### config.mk
export PLATFORM = asap7
export DESIGN_NAME = bus_arbiter
export DESIGN_NICKNAME = d
export VERILOG_FILES = /design/src/rtl/bus_arbiter.sv
export SDC_FILE = /design/constraint.sdc
export NUM_CORES = 1
export LEC_CHECK = 0
export BUFFER_PORTS_ARGS = -buffer_cell BUFx2_ASAP7_75t_R
export CORE_MARGIN = 0.75
export CORE_UTILIZATION = 49
export CORNER = BC
export DETAILED_ROUTE_END_ITERATION = 10
export MAX_ROUTING_LAYER = M5
export PLACE_DENSITY_LB_ADDON = 0.12
export SLEW_MARGIN = 20
export SYNTH_ARGS = -nofsm -noshare
export SYNTH_HDL_FRONTEND = slang
export SYNTH_SLANG_ARGS = --single-unit
### constraint.sdc
# times in ps, capacitances in fF
create_clock -name clock -period 220 [get_ports clock]
set_input_delay 33 -clock clock [delete_from_list [all_inputs] [get_ports clock]]
set_output_delay 33 -clock clock [all_outputs]
set_load 1 [all_outputs]
### src/rtl/bus_arbiter.sv
// Round-robin arbiter for the shared CPU data bus: registered one-hot grant,
// hold limit with lock override, and one idle turnaround cycle between owners.
module bus_arbiter #(
    parameter  int NUM_REQ  = 4,
    parameter  int DATA_W   = 8,
    parameter  int MAX_HOLD = 8,
    localparam int ID_W     = $clog2(NUM_REQ),
    localparam int HOLD_W   = $clog2(MAX_HOLD + 1)
) (
    input  logic                        clock,
    input  logic                        reset_n,
    input  logic [NUM_REQ-1:0]          req,
    input  logic [NUM_REQ-1:0]          lock,
    input  logic [NUM_REQ*DATA_W-1:0]   src_data,
    output logic [NUM_REQ-1:0]          grant,
    output logic                        grant_valid,
    output logic [ID_W-1:0]             grant_id,
    output logic [DATA_W-1:0]           bus_data,
    output logic                        timeout_pulse
);

    localparam logic [1:0] IDLE = 2'd0;
    localparam logic [1:0] BUSY = 2'd1;
    localparam logic [1:0] TURN = 2'd2;

    localparam logic [HOLD_W-1:0]  HOLD_LIMIT = HOLD_W'(MAX_HOLD);
    localparam logic [HOLD_W-1:0]  HOLD_ONE   = HOLD_W'(1);
    localparam logic [NUM_REQ-1:0] GRANT_ONE  = {{(NUM_REQ-1){1'b0}}, 1'b1};

    logic [1:0]         state_r, state_s;
    logic [NUM_REQ-1:0] grant_r, grant_s;
    logic               grant_valid_r, grant_valid_s;
    logic [ID_W-1:0]    grant_id_r, grant_id_s;
    logic [ID_W-1:0]    last_id_r, last_id_s;
    logic [HOLD_W-1:0]  hold_cnt_r, hold_cnt_s;
    logic               timeout_pulse_r, timeout_pulse_s;

    logic               win_found_s;
    logic [ID_W-1:0]    win_id_s;
    logic [ID_W-1:0]    scan_id_s;
    logic               others_s;

    // Round-robin winner: scan downward so the nearest index after last_id is assigned last and wins
    always_comb begin
        win_found_s = 1'b0;
        win_id_s    = last_id_r;
        scan_id_s   = last_id_r;
        for (int i = NUM_REQ; i >= 1; i--) begin
            scan_id_s = last_id_r + ID_W'(i);
            if (req[scan_id_s]) begin
                win_found_s = 1'b1;
                win_id_s    = scan_id_s;
            end else begin
                win_found_s = win_found_s;
            end
        end
    end

    assign others_s = |(req & ~grant_r);

    // Next-state logic for ownership, hold counter and timeout pulse
    always_comb begin
        state_s         = state_r;
        grant_s         = grant_r;
        grant_valid_s   = grant_valid_r;
        grant_id_s      = grant_id_r;
        last_id_s       = last_id_r;
        hold_cnt_s      = hold_cnt_r;
        timeout_pulse_s = 1'b0;
        case (state_r)
            IDLE, TURN: begin
                if (win_found_s) begin
                    state_s       = BUSY;
                    grant_s       = GRANT_ONE << win_id_s;
                    grant_valid_s = 1'b1;
                    grant_id_s    = win_id_s;
                    last_id_s     = win_id_s;
                    hold_cnt_s    = {HOLD_W{1'b0}};
                end else begin
                    state_s       = IDLE;
                    grant_s       = {NUM_REQ{1'b0}};
                    grant_valid_s = 1'b0;
                end
            end
            BUSY: begin
                if (!req[grant_id_r]) begin
                    state_s       = TURN;
                    grant_s       = {NUM_REQ{1'b0}};
                    grant_valid_s = 1'b0;
                end else if (!lock[grant_id_r] && (hold_cnt_r == HOLD_LIMIT) && others_s) begin
                    state_s         = TURN;
                    grant_s         = {NUM_REQ{1'b0}};
                    grant_valid_s   = 1'b0;
                    timeout_pulse_s = 1'b1;
                end else if (hold_cnt_r != HOLD_LIMIT) begin
                    hold_cnt_s = hold_cnt_r + HOLD_ONE;
                end else begin
                    hold_cnt_s = hold_cnt_r;
                end
            end
            default: begin
                state_s       = IDLE;
                grant_s       = {NUM_REQ{1'b0}};
                grant_valid_s = 1'b0;
            end
        endcase
    end

    // State registers with synchronous active-low reset
    always_ff @(posedge clock) begin
        if (!reset_n) begin
            state_r         <= IDLE;
            grant_r         <= {NUM_REQ{1'b0}};
            grant_valid_r   <= 1'b0;
            grant_id_r      <= {ID_W{1'b0}};
            last_id_r       <= ID_W'(NUM_REQ - 1);
            hold_cnt_r      <= {HOLD_W{1'b0}};
            timeout_pulse_r <= 1'b0;
        end else begin
            state_r         <= state_s;
            grant_r         <= grant_s;
            grant_valid_r   <= grant_valid_s;
            grant_id_r      <= grant_id_s;
            last_id_r       <= last_id_s;
            hold_cnt_r      <= hold_cnt_s;
            timeout_pulse_r <= timeout_pulse_s;
        end
    end

    // Bus mux driven only from registered ownership so it is zero during turnaround
    always_comb begin
        if (grant_valid_r) begin
            bus_data = src_data[grant_id_r * DATA_W +: DATA_W];
        end else begin
            bus_data = {DATA_W{1'b0}};
        end
    end

    assign grant         = grant_r;
    assign grant_valid   = grant_valid_r;
    assign grant_id      = grant_id_r;
    assign timeout_pulse = timeout_pulse_r;

endmodule
After elaboration in Yosys (flattened, before gate mapping). Cells that the tools add are included.

Word-level logic and storage cells: 77. Bits in registers: 16.

Bitwise gates (word level): 2. $add $sub $neg: 4. Order comparisons: 5. Shift operators: 2. Multiplexer cells: 38. Reductions and logical operators: 10. Eq/ne operators: 9.

Operators by type and width (count): 32-bit by 6-bit variable part select with 8-bit output (1); 4-bit two-way mux (7); 4-bit one-hot mux with 2 select lines (2); 2-bit by 3-bit < comparator with 1-bit output, second input constant (5); 1-bit two-way mux (15); 1-bit binary-select mux with 2-bit select (6); 2-bit two-way mux (5); 8-bit two-way mux (1); 2-bit != test, second input constant (4); 5-bit AND reduction (1); 2-bit adder, second input constant (2); 4-bit by 1-bit adder with 4-bit output, second input constant (1); 4-bit AND (1); 4-bit == test, second input constant (1); 4-bit != test, second input constant (1); 4-bit inverter (1); 2-bit one-hot mux with 2 select lines (1); 4-bit OR reduction (1); 1-bit by 2-bit << shifter with 4-bit output, first input constant (1); 3-bit != test, second input constant (1); 3-bit AND reduction (1); 2-bit by 1-bit adder with 2-bit output, second input constant (1); 2-bit by 1-bit == test with 1-bit output, second input constant (1); 2-bit == test, second input constant (1); 7 further kinds (8).

Depth between registers and ports, before layout. Gate-level depths: netlist of run 1.

Depth after elaboration: 9. Depth in mapped cells: 7. Mapped depth without buffers: 5.

Worst setup path after synthesis of run 1. No wires, ideal clock.

Path kind: reg-to-output. From: register grant_id_r[1] (netlist: grant_id[1]). To: output bus_data[5]. Cell stages (with the launch flop): 8. Slack: 20.6 ps. Buffers on the path: 3. Required time: 187.0 ps. Arrival: 166.4 ps. Path through: DFFHQNx1 -> BUFx6f -> BUFx2 -> BUFx2 -> AND2x2 -> AO21x1 -> OR2x2 -> OA211x2.

Longest elaborated chain between the ends: 2.

Ends and longest elaborated chain: start: declaration (RTL line 33) `logic [ID_W-1:0] grant_id_r, grant_id_s;`; start signal: assignment (RTL line 115) `grant_id_r <= {ID_W{1'b0}};`; start signal: assignment (RTL line 123) `grant_id_r <= grant_id_s;`; 32-bit by 6-bit variable part select with 8-bit output (RTL line 133) `bus_data = src_data[grant_id_r * DATA_W +: DATA_W];`; 8-bit two-way mux (RTL line 132) `if (grant_valid_r) begin`; end: declaration (RTL line 18) `output logic [DATA_W-1:0] bus_data,`.

Every way passes these cells.

Worst setup path in the final report of run 1.
From: register grant_id_r[1] (netlist: grant_id[1]). To: output bus_data[3].

Same word-level chain as after synthesis.

==> results of run 1 <==
-- metrics by stage --
stage	hold slack, ps	total power, mW
floorplan	46.71	0.2492
global placement	48.53	0.2838
detailed placement	48.39	0.2852
CTS	17.61	0.3501
global route	18.38	0.3654
finish	19.53	0.3536
-- where the power goes --
part / internal (mW) / total, mW / leakage, nW / switching [mW]
sequential: 0.115 / 0.125 / 2.43 / 0.00991
clock: 0.0243 / 0.0594 / 0.174 / 0.0351
combinational: 0.0970 / 0.169 / 12.9 / 0.0723
-- worst max-delay path: cells and delay by family (launching register included) --
kind	cells	cell delay [ps]
flip-flops	1	49
buffers and inverters	3	45
AO/OA/AOI/OAI	2	43
AND/OR/NAND/NOR	1	15
-- worst paths after layout --
kind / from / endpoint / slack, ps / cells after the start
hold / removal: reset_n / last_id_r[0] / 20 / 2
setup / recovery: grant_id[1] / bus_data[3] / 0.4 / 6
hold reg to reg: hold_cnt_r[1] / hold_cnt_r[1] / 49 / 2
setup reg to reg: grant_id[1] / grant[1] / 9 / 7
-- flip-flops by register name (all words and copies together) (netlist names) --
signal	count
timeout_pulse	1
grant	4
state_r	2
hold_cnt_r	4
last_id_r	2
grant_id	2
-- cells by family after synthesis --
kind of cell	Yosys count
AOI/OAI and AO/OA	53
buffers and inverters	31
and+or+nand+nor	63
DFF	15
-- routing by layer --
layer / up-vias / wire length (um) / global-route usage
M7: - / 0 / -
M6: 0 / 0 / -
M5: 0 / 33 / 0.03744
M4: 47 / 31 / 0.03464
M3: 108 / 203 / 0.1947
M2: 851 / 142 / 0.1816
M1: 688 / - / -
-- placed cells by master (no fill, tap or decap), drive strengths merged, types with 4 or more instances in the layout --
cell type,count
OA211,14
OR3,4
NAND2,9
DFFHQN,15
AO32,7
OR2,9
AND2,22
BUF,70
AND3,8
NOR2,6
INV,21
OA21,4
AO21,18
-- final cells by class --
| type | count | area, um2 | share of cell area |
|---|---|---|---|
| multi-input combinational | 116 | 11.53 | 0.4898 |
| timing repair buffer | 66 | 5.088 | 0.2161 |
| sequential | 15 | 4.389 | 0.1864 |
| tap | 44 | 1.283 | 0.05449 |
| inverter | 21 | 0.9623 | 0.04087 |
| clock buffer | 4 | 0.2916 | 0.01238 |
-- what timing repair did --
| action | in CTS | in global routing |
|---|---|---|
| setup buffers | 4 | 0 |
| setup endpoints to repair | 8 | 10 |
| resized for setup | 8 | 7 |
| hold buffers | 0 | 0 |
| gates cloned | 1 | 0 |
==> results by group, run 1 <==
Outcome
  • Outcome: completed

STA
  • Hold Vio Cnt, Final: 0
  • Part of the cycle the worst path needs: 0.9984
  • Max-slew violations: 0
  • Slew @ Worst Pin: 53.35 ps
  • Number of setup violations in the final report: 0
  • Setup WS post-layout: 0.3565 ps
  • Worst clock skew: 1.749 ps
  • Setup TNS: 0 ps
  • Final min period: approximately 220 ps
  • RSZ-0062 raised after global routing: true
  • Rel. slew slack: 0.8333
  • Max Freq: 4553 MHz

Clock tree
  • H-tree depth: 1
  • Worst skew pair latency: 32 ps
  • Worst-path clk slew: 20 ps
  • Clock tree sinks: 15
  • Clock root cell: BUFx2
  • Number of CTS-inserted buffers: 3
  • Maximum clock path buffer count: 2
  • CTS tree: done

Logic synthesis
  • Top cell type's share of synthesized area: 0.2471
  • Post-Syn Instances: 162
  • Post-Syn Nets: 204
  • Synthesis Warnings: 1
  • Syn Std Cell Area: 17.70 um2
  • Yosys reg bits: 15
  • Post-synthesis cell type count: 25
  • Post-synthesis adder-cell area fraction: 0
  • Register area share after synthesis: 0.2471
  • Fraction of registers with async set/reset: 0
  • Commonest cells in the netlist: AND2x2 (22), INVx1 (21), AO21x1 (18)
  • Xor/xnor cell area share of the yosys netlist: 0
  • Synth area leaders: DFFHQNx1 (25%), AND2x2 (11%), OA211x2 (9.2%)
  • Largest family of logic cells by synthesized area: compound AO/OA/AOI/OAI gates
  • Compound-gate portion of the synthesized area: 0.3287
  • Avg Cell Area, Syn: 0.1093 um2
  • Simple-gate share of the synthesized area: 0.3188
  • Most frequent cell after synthesis: AND2x2
  • Ys flop type: DFFHQNx1
  • Post-synth top area cell: DFFHQNx1

Drt
  • Vias per cell: 6.368
  • Initial drt markers: 33
  • # DRC: 0
  • Routed Wire Length: 411 um
  • Drt pass-1 iters: 2
  • Routed wire per std cell: between 1.5 and 2 um
  • Detail Route Antenna Nets: 0
  • Total vias in the final route: ~1700

Pwr
  • Leak: 15.50 nW
  • Peak supply drop: 3.643 mV
  • P per Cell Area: 15020 mW/mm2

Die
  • Die H: 7.510 um
  • Core ar.: 35.60 um2
  • Starting Density: 0.4971
  • I/O Pins: 58
  • Die width: approximately 7.5 um
  • DIE AREA: 56.40 um2
  • Cell Rows: 22

GRT
  • Global-route wire length before repair: between 600 and 700 um
  • Total track usage: 0.1206
  • Gr ovfl total: 0
  • Vias in the first global route: about 1800
  • Largest net degree at the start of global routing: 19

Layout
  • Area added between synthesis and finish: 33.03%
  • Finished Layout Cells: 266
  • Post-route core utilization: 0.6613
  • Fill count: 196
  • Layout net count: ~270
  • Number of antenna diodes: 0
  • Fraction of final layout cells sized beyond drive strength 1: 0.5631
  • Post-Layout Inst Area: 23.55 um2

Place
  • IO buf count: 57
  • Final RePlAce weighted congestion: ~0.53
  • Placed insts: approximately 260
  • Post-DP HPWL: roughly 330 um
  • Area after DPL: 22.54 um2
  • Place WS: between 9 and 10 ps

Worst setup path
  • Crit path cell chain: BUFx3 -> INVx4 -> AO21x1 -> OR2x2 -> OA211x2 -> BUFx2
  • Setup crit end kind: output port
  • CP max FO: 18
  • Startpoint Class: register
  • Arr. time, crit path: 187 ps
  • CP max stage delay: 49 ps
  • Worst path required time: 187 ps
  • Kind of critical path: register to output port
  • Slowest CP cell: DFFHQNx2

Min path
  • Hold crit path type: input pin to register

Job
  • Max-Cap Viols: 0
Power figures use the tool's default switching activity.
==> run 2, diff against run 1 <==
--- a/config.mk
+++ b/config.mk
@@ -6,8 +6,10 @@
 export NUM_CORES = 1
 export LEC_CHECK = 0
 export BUFFER_PORTS_ARGS = -buffer_cell BUFx2_ASAP7_75t_R
+export CELL_PAD_IN_SITES_DETAIL_PLACEMENT = 1
+export CELL_PAD_IN_SITES_GLOBAL_PLACEMENT = 2
 export CORE_MARGIN = 0.75
-export CORE_UTILIZATION = 49
+export CORE_UTILIZATION = 28
 export CORNER = BC
 export DETAILED_ROUTE_END_ITERATION = 10
 export MAX_ROUTING_LAYER = M5
==> run 2 against run 1 <==
Net effect:
- the run now ends with setup timing unresolved
- global-route usage decreased by 3.1 points
- die area rose by 58%
- final area up 1.9%
- final cell count is 4.9% higher
- via count down 1.2%
- power up 7.8%
- first-iteration DRC count is 6.1% higher
- critical endpoint is now bus_data[2]
- largest cell class unchanged
==> results by group, run 2 (synthesized netlist as in run 1, its figures left out) <==
Worst setup path
  • CP max stage delay: 50 ps (was 49 ps)
  • Worst path required time: 187 ps (about the same)
  • Setup crit end kind: output port (unchanged)
  • Arr. time, crit path: 190 ps (was 187 ps)
  • Startpoint Class: register (unchanged)
  • Slowest CP cell: DFFHQNx2 (unchanged)
  • Crit path cell chain: BUFx6f -> AND2x2 -> AO21x1 -> OR2x2 -> OA211x2 -> BUFx2 (was BUFx3 -> INVx4 -> AO21x1 -> OR2x2 -> OA211x2 -> BUFx2)
  • CP max FO: 10 (was 18)
  • Kind of critical path: register to output port (unchanged)

GRT
  • Global route hottest layer: M2 (was M3)
  • Global-route wire length before repair: 791 um (was 689 um)
  • GR Layer Usage M4: 0.02501 (was 0.03464)
  • Vias in the first global route: 1814 (was 1752)
  • Gr ovfl total: 0 (unchanged)
  • M3 usage: 0.1336 (was 0.1947)
  • GR Layer Usage M2: 0.1577 (was 0.1816)
  • Largest net degree at the start of global routing: 16 (was 19)
  • Total track usage: 0.08937 (was 0.1206)

Die
  • Starting Density: 0.2848 (was 0.4971)
  • I/O Pins: 58 (unchanged)
  • DIE AREA: 89.30 um2 (was 56.40 um2)
  • Die width: 9.450 um (was 7.510 um)
  • Die H: 9.450 um (was 7.510 um)
  • Cell Rows: 29 (was 22)
  • Core ar.: 62.15 um2 (was 35.60 um2)

Clock tree
  • Number of CTS-inserted buffers: 3 (unchanged)
  • Worst-path clk slew: 22 ps (was 20 ps)
  • H-tree depth: 1 (unchanged)
  • Clock tree sinks: 15 (unchanged)
  • Hold_buf cts: 0 (unchanged)
  • Maximum clock path buffer count: 2 (unchanged)
  • Clock root cell: BUFx2 (unchanged)
  • CTS tree: done (unchanged)
  • Worst skew pair latency: 33 ps (was 32 ps)

Place
  • Place WS: 13.61 ps (was 9.509 ps)
  • IO buf count: 57 (unchanged)
  • Post-DP HPWL: 391 um (was 325.8 um)
  • Final RePlAce weighted congestion: 0.5723 (was 0.5313)
  • Placed insts: 272 (was 257)

Outcome
  • Outcome: finished, violations left (was completed)
  • Failing checks: setup timing

Job
  • Max-Cap Viols: 0 (unchanged)

Pwr
  • Peak supply drop: 2.884 mV (was 3.643 mV)
  • Leak: 15.49 nW (was 15.50 nW)
  • P per Cell Area: 15890 mW/mm2 (was 15020 mW/mm2)
  • Final total power: 0.3814 mW (was 0.3536 mW)

STA
  • Setup WS post-layout: -2.792 ps (was 0.3565 ps)
  • Hold Vio Cnt, Final: 0 (unchanged)
  • Worst clock skew: 2.341 ps (was 1.749 ps)
  • Rel. slew slack: 0.8243 (was 0.8333)
  • Setup TNS: -11.80 ps (was 0 ps)
  • RSZ-0062 raised after global routing: true (unchanged)
  • Final min period: 222.8 ps (was 219.6 ps)
  • Part of the cycle the worst path needs: 1.013 (was 0.9984)
  • Number of setup violations in the final report: 8 (was 0)
  • Slew @ Worst Pin: 56.24 ps (was 53.35 ps)
  • WHS: 19.05 ps (was 19.53 ps)
  • Max Freq: 4489 MHz (was 4553 MHz)
  • Max-slew violations: 0 (unchanged)

Drt
  • Initial drt markers: 35 (was 33)
  • # DRC: 0 (unchanged)
  • Vias per cell: 5.996 (was 6.368)
  • Total vias in the final route: 1673 (was 1694)
  • Drt pass-1 iters: 2 (unchanged)
  • Routed Wire Length: 482 um (was 411 um)
  • Routed wire per std cell: 1.728 um (was 1.545 um)
  • Detail Route Antenna Nets: 0 (unchanged)

Layout
  • Area added between synthesis and finish: 35.59% (was 33.03%)
  • Fraction of final layout cells sized beyond drive strength 1: 0.5566 (was 0.5631)
  • Commonest non-fill, non-tap cell in the layout: BUFx2 (unchanged)
  • Layout net count: 264 (was 265)
  • Commonest cells after routing, fill and taps aside: BUFx2 (54), AND2x2 (22), INVx1 (20) (was BUFx2 (55), AND2x2 (21), INVx1 (20))
  • Finished Layout Cells: 279 (was 266)
  • Number of antenna diodes: 0 (unchanged)

Min path
  • Hold crit path type: input pin to register (unchanged)
-- run 2: worst paths after layout --
kind                            slack [ps]            end          start  cells past startpoint
worst max register to register         0.6       grant[3]    grant_id[1]                      7
worst min register to register          50  hold_cnt_r[1]  hold_cnt_r[1]                      2
worst min-delay path                    19   last_id_r[0]        reset_n                      2
worst max-delay path                    -3    bus_data[2]    grant_id[1]                      6
-- run 2: repair_timing --
item                       CTS  global route
setup endpoints to repair    8            11
setup buffers                2             0
resized for setup           12             0
gates cloned                 1             0
-- run 2: metrics by stage --
stage          instance area, um2    util
2_1_floorplan               17.70       -
5_1_grt                     24.00  0.3861
3_5_place_dp                23.04  0.3706
6_report                    24.00  0.3861
4_1_cts                     24.00  0.3861
3_3_place_gp                23.04  0.3706
-- run 2: metal layers --
metal | wire [um] | share of wire | vias up
M7 | 0 | 0 | -
M3 | 218 | 0.45 | 94
M1 | - | - | 686
M5 | 19 | 0.039 | 0
M6 | 0 | 0 | 0
M4 | 36 | 0.075 | 31
M2 | 207 | 0.43 | 862
-- run 2: where the power goes --
| part | total, mW | switching, mW | internal, mW |
|---|---|---|---|
| sequential | 0.125 | 0.0104 | 0.115 |
| clock | 0.0868 | 0.0377 | 0.0491 |
| combinational | 0.169 | 0.0733 | 0.0960 |
-- run 2: critical path, delay by kind of cell, from the launching register on --
family / cells / cell delay, ps
buf+inv: 2 / 33
flops: 1 / 50
simple gates: 2 / 32
compound gates: 2 / 40
-- run 2: layout make-up --
class / instances / area, um2
repair buffers: 65 / 5.059
well taps: 58 / 1.691
multi-input cells: 116 / 11.46
inverters: 21 / 0.9477
fillers: 438 / 38.16
flip-flops and latches: 15 / 4.389
clock buffers: 4 / 0.4520
==> run 3, diff against run 2 <==
--- a/config.mk
+++ b/config.mk
@@ -6,10 +6,9 @@
 export NUM_CORES = 1
 export LEC_CHECK = 0
 export BUFFER_PORTS_ARGS = -buffer_cell BUFx2_ASAP7_75t_R
-export CELL_PAD_IN_SITES_DETAIL_PLACEMENT = 1
-export CELL_PAD_IN_SITES_GLOBAL_PLACEMENT = 2
+export CAP_MARGIN = 20
 export CORE_MARGIN = 0.75
-export CORE_UTILIZATION = 28
+export CORE_UTILIZATION = 49
 export CORNER = BC
 export DETAILED_ROUTE_END_ITERATION = 10
 export MAX_ROUTING_LAYER = M5
==> constraint.sdc (replaced) <==
# times in ps, capacitances in fF
create_clock -name clock -period 240 [get_ports clock]
set_input_delay 36 -clock clock [delete_from_list [all_inputs] [get_ports clock]]
set_output_delay 36 -clock clock [all_outputs]
set_load 1 [all_outputs]
==> run 3 against run 2 <==
Net effect:
- the flow now finishes without violations
- sequential share of layout area rose by 0.61 points
- die area fell by 37%
- clock power fell by 11%
- routed wire length fell by 18%
- clock skew rose by 0.41 ps
- final area fell by 3.2%
- combinational power fell by 13%
- highest routed layer unchanged
==> results by group, run 3 (synthesized netlist as in run 1, its figures left out) <==
Outcome
  • Outcome: completed (was finished, violations left)

Worst setup path
  • Slowest CP cell: DFFHQNx2 (unchanged)
  • Setup crit end kind: output port (unchanged)
  • CP delay by family, top: flip-flops (unchanged)
  • CP max stage delay: 46 ps (was 50 ps)
  • CP max FO: 20 (was 10)
  • Arr. time, crit path: 193 ps (was 190 ps)
  • Kind of critical path: register to output port (unchanged)
  • Worst path bufs/invs: 2 (unchanged)
  • Crit path cell chain: BUFx4f -> AND2x2 -> AO21x1 -> OR2x2 -> OA211x2 -> BUFx2 (was BUFx6f -> AND2x2 -> AO21x1 -> OR2x2 -> OA211x2 -> BUFx2)
  • Startpoint Class: register (unchanged)
  • Worst path required time: 204 ps (was 187 ps)

GRT
  • Gr ovfl total: 0 (unchanged)
  • Vias in the first global route: 1710 (was 1814)
  • Largest net degree at the start of global routing: 21 (was 16)
  • Total track usage: 0.1156 (was 0.08937)
  • Global-route wire length before repair: 659 um (was 791 um)

Pwr
  • P per Cell Area: 14590 mW/mm2 (was 15890 mW/mm2)
  • Combinational power share: 0.433 (was 0.444)
  • Switching portion of total power: 0.3126 (was 0.3184)
  • Clock share of power: 0.229 (was 0.227)
  • Leak: 14.96 nW (was 15.49 nW)
  • Psw: 0.1059 mW (was 0.1214 mW)
  • Final total power: 0.3389 mW (was 0.3814 mW)
  • Peak supply drop: 3.322 mV (was 2.884 mV)
  • Sequential share of power: 0.338 (was 0.328)
  • Cell Int Power: 0.2330 mW (was 0.2599 mW)

Min path
  • Hold crit path type: input pin to register (unchanged)

Clock tree
  • Maximum clock path buffer count: 2 (unchanged)
  • Clock root cell: BUFx2 (unchanged)
  • Worst skew pair latency: 33 ps (about the same)
  • Clock tree sinks: 15 (unchanged)
  • H-tree depth: 1 (unchanged)
  • Worst-path clk slew: 22 ps (about the same)
  • Number of CTS-inserted buffers: 3 (unchanged)
  • CTS tree: done (unchanged)
  • Hold_buf cts: 0 (unchanged)

Layout
  • Fraction of final layout cells sized beyond drive strength 1: 0.5525 (was 0.5566)
  • Commonest non-fill, non-tap cell in the layout: BUFx2 (unchanged)
  • Multi-input logic area: 11.46 um2 (unchanged)
  • Commonest cells after routing, fill and taps aside: BUFx2 (60), AND2x2 (22), INVx1 (20) (was BUFx2 (54), AND2x2 (22), INVx1 (20))
  • Number of antenna diodes: 0 (unchanged)
  • Sequential Area: 4.389 um2 (unchanged)
  • Fill count: 220 (was 438)
  • Area added between synthesis and finish: 31.22% (was 35.59%)
  • Layout net count: 262 (was 264)

Die
  • I/O Pins: 58 (unchanged)
  • Core ar.: 35.60 um2 (was 62.15 um2)
  • Die H: 7.510 um (was 9.450 um)
  • Starting Density: 0.4971 (was 0.2848)
  • Cell Rows: 22 (was 29)
  • DIE AREA: 56.40 um2 (was 89.30 um2)
  • Die width: 7.510 um (was 9.450 um)

Drt
  • Total vias in the final route: 1679 (was 1673)
  • M3 wire length: 198 um (was 218 um)
  • M2 wire length: 145 um (was 207 um)
  • Drt pass-1 iters: 2 (unchanged)
  • Detail Route Antenna Nets: 0 (unchanged)
  • Routed Wire Length: 397 um (was 482 um)
  • Wire length on M4: 22 um (was 36 um)
  • Routed wire per std cell: 1.510 um (was 1.728 um)
  • Initial drt markers: 37 (was 35)
  • # DRC: 0 (unchanged)
  • Vias per cell: 6.384 (was 5.996)

STA
  • Number of setup violations in the final report: 0 (was 8)
  • Max-slew violations: 0 (unchanged)
  • WHS: 21.18 ps (was 19.05 ps)
  • Part of the cycle the worst path needs: 0.9526
  • Rel. slew slack: 0.8401 (was 0.8243)
  • Slew @ Worst Pin: 51.16 ps (was 56.24 ps)
  • RSZ-0062 raised after global routing: false (was true)
  • Max Freq: 4374 MHz
  • Hold Vio Cnt, Final: 0 (unchanged)
  • Setup WS post-layout: 11.37 ps (was -2.792 ps)
  • Setup TNS: 0 ps (was -11.80 ps)
  • Final min period: 228.6 ps
  • Worst clock skew: 2.751 ps (was 2.341 ps)

Place
  • Place WS: 32.59 ps (was 13.61 ps)
  • IO buf count: 57 (unchanged)
  • Final RePlAce weighted congestion: 0.5383 (was 0.5723)
  • Post-DP HPWL: 322.5 um (was 391 um)

Job
  • Max-Cap Viols: 0 (unchanged)
==> run 3: cell types whose count changed in the layout (fill, tap and decap cells not counted), sizes merged <==
cell	previous run	this run
BUF	69	67
==> run 3: metrics by stage <==
step / cell area [um2] / instances / util
after floorplan: 17.70 / 162 / -
final: 23.23 / 263 / 0.6523
after CTS: 23.23 / 263 / 0.6523
after detailed placement: 22.54 / 257 / 0.6331
after global routing: 23.23 / 263 / 0.6523
after global placement: 22.54 / 257 / 0.6331
==> run 3: layer usage <==
metal	track usage	vias up	part of all wire
M1	-	682	-
M2	0.1745	862	0.37
M3	0.1907	91	0.50
M4	0.02874	44	0.055
M5	0.03432	0	0.078
M6	-	0	0
M7	-	-	0
==> run 3: power groups by stage <==
stage | registers, mW | logic [mW] | clock network [mW]
floorplan | 0.114 | 0.115 | 0
global placement | 0.119 | 0.141 | 0
detailed placement | 0.119 | 0.143 | 0
CTS | 0.114 | 0.147 | 0.0785
global route | 0.115 | 0.154 | 0.0814
finish | 0.115 | 0.147 | 0.0775
==> run 3: timing repair <==
action                     in CTS  in global routing
setup buffers                   2                  0
gates resized for setup         3                  0
setup endpoints to repair       8                  0
hold endpoints to repair        0                  0
==> run 3: cell type report <==
class | count | area share
timing repair buffer | 63 | 0.2028
clock buffer | 4 | 0.01946
tap | 44 | 0.05524
inverter | 21 | 0.04018
multi-input combinational | 116 | 0.4934
sequential | 15 | 0.1890
==> run 3: final timing paths <==
| kind | start | endpoint | slack [ps] | cells after the start |
|---|---|---|---|---|
| max | grant_id[1] | bus_data[1] | 11 | 6 |
| min | reset_n | last_id_r[0] | 21 | 2 |
| max reg2reg | grant_id[1] | grant[1] | 27 | 7 |
| min reg2reg | grant[0] | grant[0] | 50 | 2 |
==> run 3: worst register-to-register path, stage by stage, from the launching register on <==
cell	delay, ps
DFFHQNx2	45
BUFx3	16
BUFx3	15
NAND2x1	7
OA211x2	27
OR4x1	46
NOR2x1	25
AO33x2	26
